==> src/rtl/fft_unload.sv <==
// Unloads 2048 FFT bins from four digit-reversed result banks in natural order.
// Credit-limited read issue keeps the output FIFO from overflowing under backpressure.
module fft_unload #(
    parameter int DATA_W     = 16,
    parameter int RD_LAT     = 2,
    parameter int FIFO_DEPTH = 4
) (
    input  logic                iCLK,
    input  logic                iRESET,
    input  logic                iSTART,
    input  logic                iSET,
    output logic                oSET_SEL,
    output logic                oRD_EN,
    output logic [1:0]          oBANK_SEL,
    output logic [8:0]          oADDR_RD,
    input  logic [2*DATA_W-1:0] iRD_DATA_0,
    input  logic [2*DATA_W-1:0] iRD_DATA_1,
    input  logic [2*DATA_W-1:0] iRD_DATA_2,
    input  logic [2*DATA_W-1:0] iRD_DATA_3,
    output logic [DATA_W-1:0]   oDATA_RE,
    output logic [DATA_W-1:0]   oDATA_IM,
    output logic [10:0]         oINDEX,
    output logic                oVALID,
    input  logic                iREADY,
    output logic                oSOP,
    output logic                oEOP,
    output logic                oBUSY,
    output logic                oDONE
);

    localparam int PW = (FIFO_DEPTH > 1) ? $clog2(FIFO_DEPTH) : 1;
    localparam int CW = $clog2(FIFO_DEPTH + 1);
    localparam int FW = 2 * DATA_W + 11;

    typedef enum logic [1:0] {
        IDLE,
        ISSUE,
        DRAIN,
        FINISH
    } state_t;

    state_t state, state_nxt;

    logic [10:0]       k_rd;
    logic [10:0]       k_out;
    logic              last_acc;
    logic [10:0]       r_rd;
    logic              start;
    logic              issue;
    logic              push;
    logic              pop;
    int                outstanding;

    logic [RD_LAT-1:0] p_vld;
    logic [1:0]        p_bank [RD_LAT];
    logic [10:0]       p_k    [RD_LAT];
    logic [2*DATA_W-1:0] rd_word;

    logic [FW-1:0]     mem [FIFO_DEPTH];
    logic [PW-1:0]     wr_ptr;
    logic [PW-1:0]     rd_ptr;
    logic [CW-1:0]     cnt;
    logic [FW-1:0]     head;

    function automatic logic [PW-1:0] ptr_inc(input logic [PW-1:0] p);
        return (p == PW'(FIFO_DEPTH - 1)) ? '0 : p + PW'(1);
    endfunction

    // Natural bin k -> storage index: reverse the radix-4 digits, radix-2 digit last.
    assign r_rd  = {k_rd[1:0], k_rd[3:2], k_rd[5:4], k_rd[7:6], k_rd[9:8], k_rd[10]};
    assign start = (state == IDLE) && iSTART;
    assign push  = p_vld[RD_LAT-1];
    assign pop   = oVALID && iREADY;

    always_comb begin
        outstanding = int'(cnt) - int'(pop);
        for (int i = 0; i < RD_LAT; i++) begin
            outstanding += int'(p_vld[i]);
        end
        issue = (state == ISSUE) && (outstanding < FIFO_DEPTH);
    end

    always_comb begin
        state_nxt = state;
        unique case (state)
            IDLE:    if (iSTART) state_nxt = ISSUE;
            ISSUE:   if (issue && (k_rd == 11'd2047)) state_nxt = DRAIN;
            DRAIN:   if ((cnt == '0) && last_acc) state_nxt = FINISH;
            FINISH:  state_nxt = IDLE;
            default: state_nxt = IDLE;
        endcase
    end

    always_ff @(posedge iCLK or negedge iRESET) begin
        if (!iRESET) begin
            state <= IDLE;
        end else begin
            state <= state_nxt;
        end
    end

    always_ff @(posedge iCLK or negedge iRESET) begin
        if (!iRESET) begin
            k_rd     <= '0;
            k_out    <= '0;
            last_acc <= 1'b0;
            oSET_SEL <= 1'b0;
        end else if (start) begin
            k_rd     <= '0;
            k_out    <= '0;
            last_acc <= 1'b0;
            oSET_SEL <= iSET;
        end else begin
            if (issue && (k_rd != 11'd2047)) k_rd <= k_rd + 11'd1;
            if (pop) begin
                k_out <= k_out + 11'd1;
                if (k_out == 11'd2047) last_acc <= 1'b1;
            end
        end
    end

    always_ff @(posedge iCLK or negedge iRESET) begin
        if (!iRESET) begin
            oBANK_SEL <= '0;
            oADDR_RD  <= '0;
        end else if (issue) begin
            {oBANK_SEL, oADDR_RD} <= r_rd;
        end
    end

    // Stage 0 of the tag pipe is the read strobe itself.
    assign oRD_EN = p_vld[0];

    always_ff @(posedge iCLK or negedge iRESET) begin
        if (!iRESET) begin
            p_vld <= '0;
            for (int i = 0; i < RD_LAT; i++) begin
                p_bank[i] <= '0;
                p_k[i]    <= '0;
            end
        end else begin
            p_vld[0]  <= issue;
            p_bank[0] <= r_rd[10:9];
            p_k[0]    <= k_rd;
            for (int i = 1; i < RD_LAT; i++) begin
                p_vld[i]  <= p_vld[i-1];
                p_bank[i] <= p_bank[i-1];
                p_k[i]    <= p_k[i-1];
            end
        end
    end

    always_comb begin
        rd_word = iRD_DATA_0;
        unique case (p_bank[RD_LAT-1])
            2'd0: rd_word = iRD_DATA_0;
            2'd1: rd_word = iRD_DATA_1;
            2'd2: rd_word = iRD_DATA_2;
            2'd3: rd_word = iRD_DATA_3;
        endcase
    end

    always_ff @(posedge iCLK or negedge iRESET) begin
        if (!iRESET) begin
            wr_ptr <= '0;
            rd_ptr <= '0;
            cnt    <= '0;
            for (int i = 0; i < FIFO_DEPTH; i++) begin
                mem[i] <= '0;
            end
        end else begin
            if (push) begin
                mem[wr_ptr] <= {rd_word, p_k[RD_LAT-1]};
                wr_ptr      <= ptr_inc(wr_ptr);
            end
            if (pop) rd_ptr <= ptr_inc(rd_ptr);
            unique case ({push, pop})
                2'b10:   cnt <= cnt + CW'(1);
                2'b01:   cnt <= cnt - CW'(1);
                default: cnt <= cnt;
            endcase
        end
    end

    assign head     = mem[rd_ptr];
    assign oVALID   = (cnt != '0);
    assign oINDEX   = head[10:0];
    assign oDATA_IM = head[11 +: DATA_W];
    assign oDATA_RE = head[FW-1 -: DATA_W];
    assign oSOP     = oVALID && (oINDEX == 11'd0);
    assign oEOP     = oVALID && (oINDEX == 11'd2047);
    assign oBUSY    = (state != IDLE);
    assign oDONE    = (state == FINISH);

endmodule

==> config.mk <==
export PLATFORM = ihp-sg13g2
export DESIGN_NAME = fft_unload
export DESIGN_NICKNAME = d
export VERILOG_FILES = /design/src/rtl/fft_unload.sv
export SDC_FILE = /design/constraint.sdc
export NUM_CORES = 1
export LEC_CHECK = 0
export BUFFER_PORTS_ARGS = -buffer_cell sg13g2_buf_2
export CAP_MARGIN = 20
export CORE_UTILIZATION = 25
export DETAILED_ROUTE_END_ITERATION = 8
export MAX_ROUTING_LAYER = Metal4
export SLEW_MARGIN = 30
export SYNTH_ARGS = -nofsm -noshare
export SYNTH_HDL_FRONTEND = slang
export SYNTH_SLANG_ARGS = --single-unit
==> constraint.sdc <==
create_clock -name iCLK -period 1.3 [get_ports iCLK]
set_input_delay 0.26 -clock iCLK [delete_from_list [all_inputs] [get_ports iCLK]]
set_output_delay 0.26 -clock iCLK [all_outputs]
set_load 0.005 [all_outputs]
==> metrics.md, run 1 <==
| Metric | Value |
|---|---|
| Avg Cell Area, Syn | 28.1 µm² |
| Sw Pwr | 0.00789 W |
| Max-slew violation count | 0 |
| First-pass GRT wire length | 60,100 µm |
| Worst EP arrival | 1.26 ns |
| Placed cell areas | 22,900 µm² |
| # DRC | 0 |
| Most used flip-flop cell after synthesis | dfrbpq_1 |
| Fin. Hold Viols | 0 |
| Switching share of power | 23.0% |
| CTS HTree Levels | 3 |
| Worst Path Required | 1.04 ns |
| Setup-failing EPs final | 34 |
| Crit path launch | rd_ptr[0] |
| DRT Pass-1 Iters | 4 |
| Grt ovf | 0 |
| Period Utilization, post-route | 117% |
| Initial antenna violation count | 0 |
| Clock power frac | 19.9% |
| Maximum vdd drop | 9480 µV |
| Total CTS buffers | 39 |
| Post-route setup slack | -0.217 ns |
| Violated checks | negative setup slack |
| Outcome | finished with violations |
| CTS tree | done |
| RR Endpoint | k_rd[0] |
| Crit path launch type | register |
| Drt total wl | 40,400 µm |
| HP Class | in2reg |
| List of most frequent post-synthesis cells | dfrbpq_1 (240), mux2_1 (183), mux4_1 (75), buf_2 (25), buf_1 (23) |
| Reg2Reg Depth | 7 |
| Vias per inst | 6.57 |
| Critical Setup Path Class | reg2out |
| Maximum clock path buffer count | 3 |
| Max-fanout violation count | 0 |
| Hold_sp | iSTART |
| Tap cells | 0 |
| Leakage | 3580 nW |
| Most frequent cell after synthesis | dfrbpq_1 |
| Combinational Power Share | 34.2% |
| Initial core utilization | 25.4% |
| Sequential area share after synthesis | 58.4% |
| Largest net degree at the start of global routing | 9 |
| R2R Setup Slk | 0.10 ns |
| Drt wl/cell | 38.0 µm |
| DRT antenna net count | 0 |
| Share of cells above drive strength 1 | 30.2% |
| Synth warn | 1 |
| Clk slew on worst S/H paths | 0.02 ns |
| PwrDens | 1370 nW/µm² |
| Post-synthesis instance area | 20,100 µm² |
| Die H | 319 µm |
| Die X | 319 µm |
| Max Fclk | 659 MHz |
| Total die area | 102,000 µm² |
| Routed vias | 6,976 |
| Slew headroom | 89.6% |
| Fin crit period | 1.52 ns |
| CORE AREA | 79,200 µm² |
| Clk_skew | 0.00538 ns |
| P&R area growth vs syn | 24.7% |
| Number of library cell types mapped by synthesis | 37 |
| Fin area | 25,100 µm² |
| Syn_nets | 851 |
| DR iter-0 viols | 302 |
| Worst Hold Path EP | k_rd[5] |
| Worst setup EP type | output port |
| Reg power frac | 45.9% |
| Max Cap Viol | 0 |
| Worst-Skew Late Latency | 0.26 ns |
| Share of the synthesized area in the top cell type | 58.4% |
| Synth area leaders | dfrbpq_1 (58%), mux2_1 (16%), mux4_1 (14%) |
| RSZ-0062 raised after global routing | yes |
| Number of global-route vias before repair | 7,950 |
| Clock sinks | 240 |
| Hold path cells | 2 |
| Setup tns final | -3.02 ns |
| Io pins | 194 |
| Gate Count Post-Synth | 718 |
| Nets | 1,195 |
| Final Wtd Congestion | 0.649 |
| P_int | 0.0265 W |
| I/O Buffers | 193 |
| Rows | 74 |
| Seq cells post-synth | 240 |
| Area leader, netlist | dfrbpq_1 |
| CP Max Fanout | 8 |
| Worst slew pin tran | 0.260 ns |
| Overall global routing resource usage | 7.06% |
| Diode count | 0 |
| Critical R2R Launch | cnt[0] |
| Root buf cell | buf_16 |
| Post-DP HPWL | 31,000 µm |
## critical path: stages (launching register included)
cell	delay (ns)
dfrbpq_2	0.20
buf_16	0.09
buf_16	0.08
mux4_1	0.21
buf_2	0.09
nand4_1	0.12
nor3_1	0.12
buf_2	0.11
## stage by stage
| stage | worst slack [ns] | hold WS [ns] | instances | total power [W] | utilization [%] |
|---|---|---|---|---|---|
| after floorplan | 0.0301 | 0.184 | 718 | 0.0231 | - |
| after global routing | -0.310 | 0.157 | 1062 | 0.0360 | 31.7 |
| after CTS | -0.255 | 0.153 | 1061 | 0.0346 | 31.6 |
| after global placement | -0.0956 | 0.184 | 1014 | 0.0272 | 28.9 |
| final | -0.217 | 0.187 | 1062 | 0.0344 | 31.7 |
| after detailed placement | -0.107 | 0.184 | 1016 | 0.0273 | 29.0 |
## state kept, by name, indices dropped and copies added, names as in the netlist
name and cells:
oADDR_RD 9, cnt 3, state 2, p_k 22, mem 172, oBANK_SEL 2, k_rd 11, p_vld 2
last_acc 1, rd_ptr 2, k_out 11, oSET_SEL 1, wr_ptr 2
## worst max-delay path by stage
stage / to / slack, ns / depth (start not counted)
after floorplan: oSOP / 0.03 / 5
after detailed placement: oDATA_RE[9] / -0.11 / 5
final: oEOP / -0.22 / 7
after global placement: oDATA_RE[9] / -0.1 / 5
after CTS: oEOP / -0.26 / 7
after global routing: oSOP / -0.31 / 6
## layout by cell type (no fill, tap or decap), drive strengths merged, types with 4 or more instances in the layout
| master | instances |
|---|---|
| inv | 13 |
| a221oi | 4 |
| nor3 | 6 |
| and2 | 7 |
| a21o | 4 |
| and3 | 5 |
| mux4 | 75 |
| nor2 | 23 |
| dfrbpq | 240 |
| or3 | 5 |
| o21ai | 10 |
| mux2 | 183 |
| a21oi | 15 |
| xnor2 | 10 |
| buf | 400 |
| nand2 | 12 |
| nand3b | 4 |
| nand3 | 12 |
| nor4 | 8 |
| nand4 | 9 |
| xor2 | 8 |
## repair_timing
| action | CTS | global route |
|---|---|---|
| endpoints found under the setup margin | 44 | 58 |
| pin swaps | 4 | 3 |
| setup buffers | 5 | 2 |
| hold endpoints to repair | 0 | 0 |
| hold buffers | 0 | 0 |
| gates cloned | 0 | 0 |
| gates resized for setup | 30 | 15 |
## logic make-up (layout without fill, tap and decap cells)
group           count (synthesis)  after routing  share of synthesized area [%]
xor+xnor                       18             18                           1.30
simple gates                   99             99                           4.77
compound gates                 34             34                           1.75
mux                           258            258                           30.7
flops                         240            240                           58.4
buf+inv                        69            413                           3.17
## layout make-up
cell class / count / area, µm²
inverter: 13 / 70.8
timing repair buffer: 359 / 3650
sequential: 240 / 11800
fill: 4962 / 54100
multi-input combinational: 409 / 7770
clock buffer: 41 / 1860
## layer usage
metal	routed length [µm]	part of all wire (%)	vias to the layer above	track usage [%]
Metal5	0	0	-	-
Metal4	259	0.64	0	0.0251
Metal2	22200	55	3267	12.5
Metal3	17900	44	54	8.30
Metal1	-	-	3655	-
## power by group through the flow
| stage | Clock (W) | Sequential (W) | Combinational, W |
|---|---|---|---|
| 2_1_floorplan | 0 | 0.0154 | 0.00775 |
| 6_report | 0.00684 | 0.0158 | 0.0117 |
| 3_5_place_dp | 0 | 0.0159 | 0.0114 |
| 5_1_grt | 0.00722 | 0.0161 | 0.0127 |
| 4_1_cts | 0.00694 | 0.0158 | 0.0119 |
| 3_3_place_gp | 0 | 0.0158 | 0.0113 |
No activity file was read; power rests on OpenSTA's default activity.
==> inputs of run 2 (changes only) <==
--- a/config.mk
+++ b/config.mk
@@ -10,6 +10,7 @@
 export CORE_UTILIZATION = 25
 export DETAILED_ROUTE_END_ITERATION = 8
 export MAX_ROUTING_LAYER = Metal4
+export SETUP_SLACK_MARGIN = 0.5
 export SLEW_MARGIN = 30
 export SYNTH_ARGS = -nofsm -noshare
 export SYNTH_HDL_FRONTEND = slang
==> metrics.md, run 2 (synthesis results as in run 1) <==
| Metric | Value |
|---|---|
| Worst setup EP type | output port (unchanged) |
| Fill count | 4,710 (was 4,962) |
| CTS tree | done (unchanged) |
| Crit path launch type | register (unchanged) |
| Clk_skew | 0.00531 ns (was 0.00538 ns) |
| Clock sinks | 240 (unchanged) |
| Root buf cell | buf_16 (unchanged) |
| Critical R2R Launch | cnt[1] (was cnt[0]) |
| Final Wtd Congestion | 0.709 (was 0.649) |
| Clock power frac | 18.0% (was 19.9%) |
| # DRC | 0 (unchanged) |
| Worst slew pin tran | 0.239 ns (was 0.260 ns) |
| Grt ovf | 0 (unchanged) |
| Worst Path Required | 1.04 ns (about the same) |
| Violated checks | negative setup slack (unchanged) |
| Commonest cells after routing, fill and taps aside | buf_2 (231), dfrbpq_1 (219), mux2_1 (183) (was dfrbpq_1 (234), buf_2 (223), mux2_1 (183)) |
| WL Metal3 | 20,400 µm (was 17,900 µm) |
| Reg2Reg Depth | 10 (was 7) |
| Slew headroom | 90.5% (was 89.6%) |
| HP Class | reg2reg (was in2reg) |
| Io pins | 194 (unchanged) |
| DRT Pass-1 Iters | 4 (unchanged) |
| Tap cells | 0 (unchanged) |
| Initial core utilization | 25.4% (unchanged) |
| Max Fclk | 636 MHz (was 659 MHz) |
| Leakage | 3490 nW (was 3580 nW) |
| Post-CTS Hold Buffers | 0 (unchanged) |
| Maximum vdd drop | 26,300 µV (was 9480 µV) |
| I/O Buffers | 193 (unchanged) |
| Die X | 319 µm (unchanged) |
| Period Utilization, post-route | 121% (was 117%) |
| CP Max Fanout | 7 (was 8) |
| Worst-Skew Late Latency | 0.26 ns (about the same) |
| Setup-failing EPs final | 52 (was 34) |
| Max-fanout violation count | 0 (unchanged) |
| Total CTS buffers | 39 (unchanged) |
| Setup tns final | -3.10 ns (was -3.02 ns) |
| Switching share of power | 22.6% (was 23.0%) |
| Worst EP arrival | 1.31 ns (was 1.26 ns) |
| Maximum clock path buffer count | 3 (unchanged) |
| Rows | 74 (unchanged) |
| Metal2 WL | 21,900 µm (was 22,200 µm) |
| Sw Pwr | 0.00856 W (was 0.00789 W) |
| Max Cap Viol | 0 (unchanged) |
| P_int | 0.0294 W (was 0.0265 W) |
| Max reg flops | 172 (unchanged) |
| Post-route setup slack | -0.272 ns (was -0.217 ns) |
| P&R area growth vs syn | 39.2% (was 24.7%) |
| Nets | 1,266 (was 1,195) |
| CTS HTree Levels | 3 (unchanged) |
| RR Endpoint | oBANK_SEL[1] (was k_rd[0]) |
| Top layer in use | Metal4 (unchanged) |
| Top flop regs | mem: 172 flops, p_k: 22 flops (unchanged) |
| Combinational Power Share | 40.3% (was 34.2%) |
| Final total power | 0.0380 W (was 0.0344 W) |
| Total die area | 102,000 µm² (unchanged) |
| Drt total wl | 42,600 µm (was 40,400 µm) |
| Hold path cells | 0 (was 2) |
| Overall global routing resource usage | 7.51% (was 7.06%) |
| R2R Setup Slk | -0.04 ns (was 0.10 ns) |
| Top reg by flops | mem (unchanged) |
| Die H | 319 µm (unchanged) |
| CORE AREA | 79,200 µm² (unchanged) |
| CP endpoint | oEOP (unchanged) |
| Vias per inst | 6.40 (was 6.57) |
| PwrDens | 1350 nW/µm² (was 1370 nW/µm²) |
| Reg power frac | 41.7% (was 45.9%) |
| Worst slack, placed | -0.104 ns (was -0.107 ns) |
| Diode count | 0 (unchanged) |
| Post-DP HPWL | 31,500 µm (was 31,000 µm) |
| DRT antenna net count | 0 (unchanged) |
| First-pass GRT wire length | 63,700 µm (was 60,100 µm) |
| Dpl cells | 1,001 (was 1,016) |
| Crit path launch | rd_ptr[0] (unchanged) |
| Largest net degree at the start of global routing | 9 (unchanged) |
| Wire length on Metal4 | 330 µm (was 259 µm) |
| Drt wl/cell | 37.6 µm (was 38.0 µm) |
| DR iter-0 viols | 202 (was 302) |
| Commonest non-fill, non-tap cell in the layout | buf_2 (was dfrbpq_1) |
| Clk slew on worst S/H paths | 0.02 ns (about the same) |
| Critical Setup Path Class | reg2out (unchanged) |
| Outcome | finished with violations (unchanged) |
| Fin crit period | 1.57 ns (was 1.52 ns) |
| RSZ-0062 raised after global routing | yes (unchanged) |
| Fin. Hold Viols | 0 (unchanged) |
| Share of cells above drive strength 1 | 39.6% (was 30.2%) |
| Max-slew violation count | 0 (unchanged) |
| Post-Layout Cell Count | 1,133 (was 1,062) |
| Routed vias | 7,254 (was 6,976) |
| Initial antenna violation count | 0 (unchanged) |
| Number of global-route vias before repair | 8,345 (was 7,950) |
[run 2: what timing repair did]
action | 4_1_cts | 5_1_grt
setup buffers | 64 | 27
setup endpoints to repair | 284 | 285
endpoints found under the hold margin | 0 | 0
pin swaps | 33 | 26
resized for setup | 214 | 58
[run 2: metal layers]
metal   vias to the layer above  global-route usage, %
Metal1                     3804                      -
Metal2                     3393                   12.4
Metal3                       57                   9.50
Metal4                        0                 0.0795
Metal5                        -                      -
[run 2: how the worst min path moves through the flow]
stage,to,startpoint
floorplan,p_k[0],p_k[11]
global placement,p_k[5],p_k[16]
detailed placement,p_k[8],p_k[19]
CTS,k_rd[4],iSTART
global route,oSET_SEL,iSET
finish,p_k[8],p_k[19]
[run 2: metrics by stage]
step,instance area (µm²),hold slack [ns],utilization [%]
5_1_grt,28100,0.148,35.4
2_1_floorplan,21000,0.184,-
4_1_cts,27300,0.138,34.5
3_3_place_gp,22900,0.185,29.0
3_5_place_dp,23000,0.186,29.0
6_report,28100,0.192,35.4
[run 2: power by group through the flow]
stage	sequential, W	combinational [W]	clock, W
2_1_floorplan	0.0154	0.00895	0
3_3_place_gp	0.0159	0.0112	0
3_5_place_dp	0.0159	0.0113	0
4_1_cts	0.0158	0.0147	0.00692
5_1_grt	0.0161	0.0163	0.00719
6_report	0.0158	0.0153	0.00684
[run 2: area by class of cell]
cell class | count | area, µm² | area share [%]
Sequential cell | 240 | 11800 | 42.0
Multi-Input combinational cell | 409 | 7930 | 28.3
Timing Repair Buffer | 430 | 6390 | 22.8
Clock buffer | 41 | 1860 | 6.63
Inverter | 13 | 79.8 | 0.285
[run 2: critical path: stages (launching register included)]
cell,delay [ns]
dfrbpq_2,0.19
buf_8,0.09
buf_8,0.09
mux4_1,0.24
nand4_1,0.17
nor3_2,0.16
buf_2,0.12
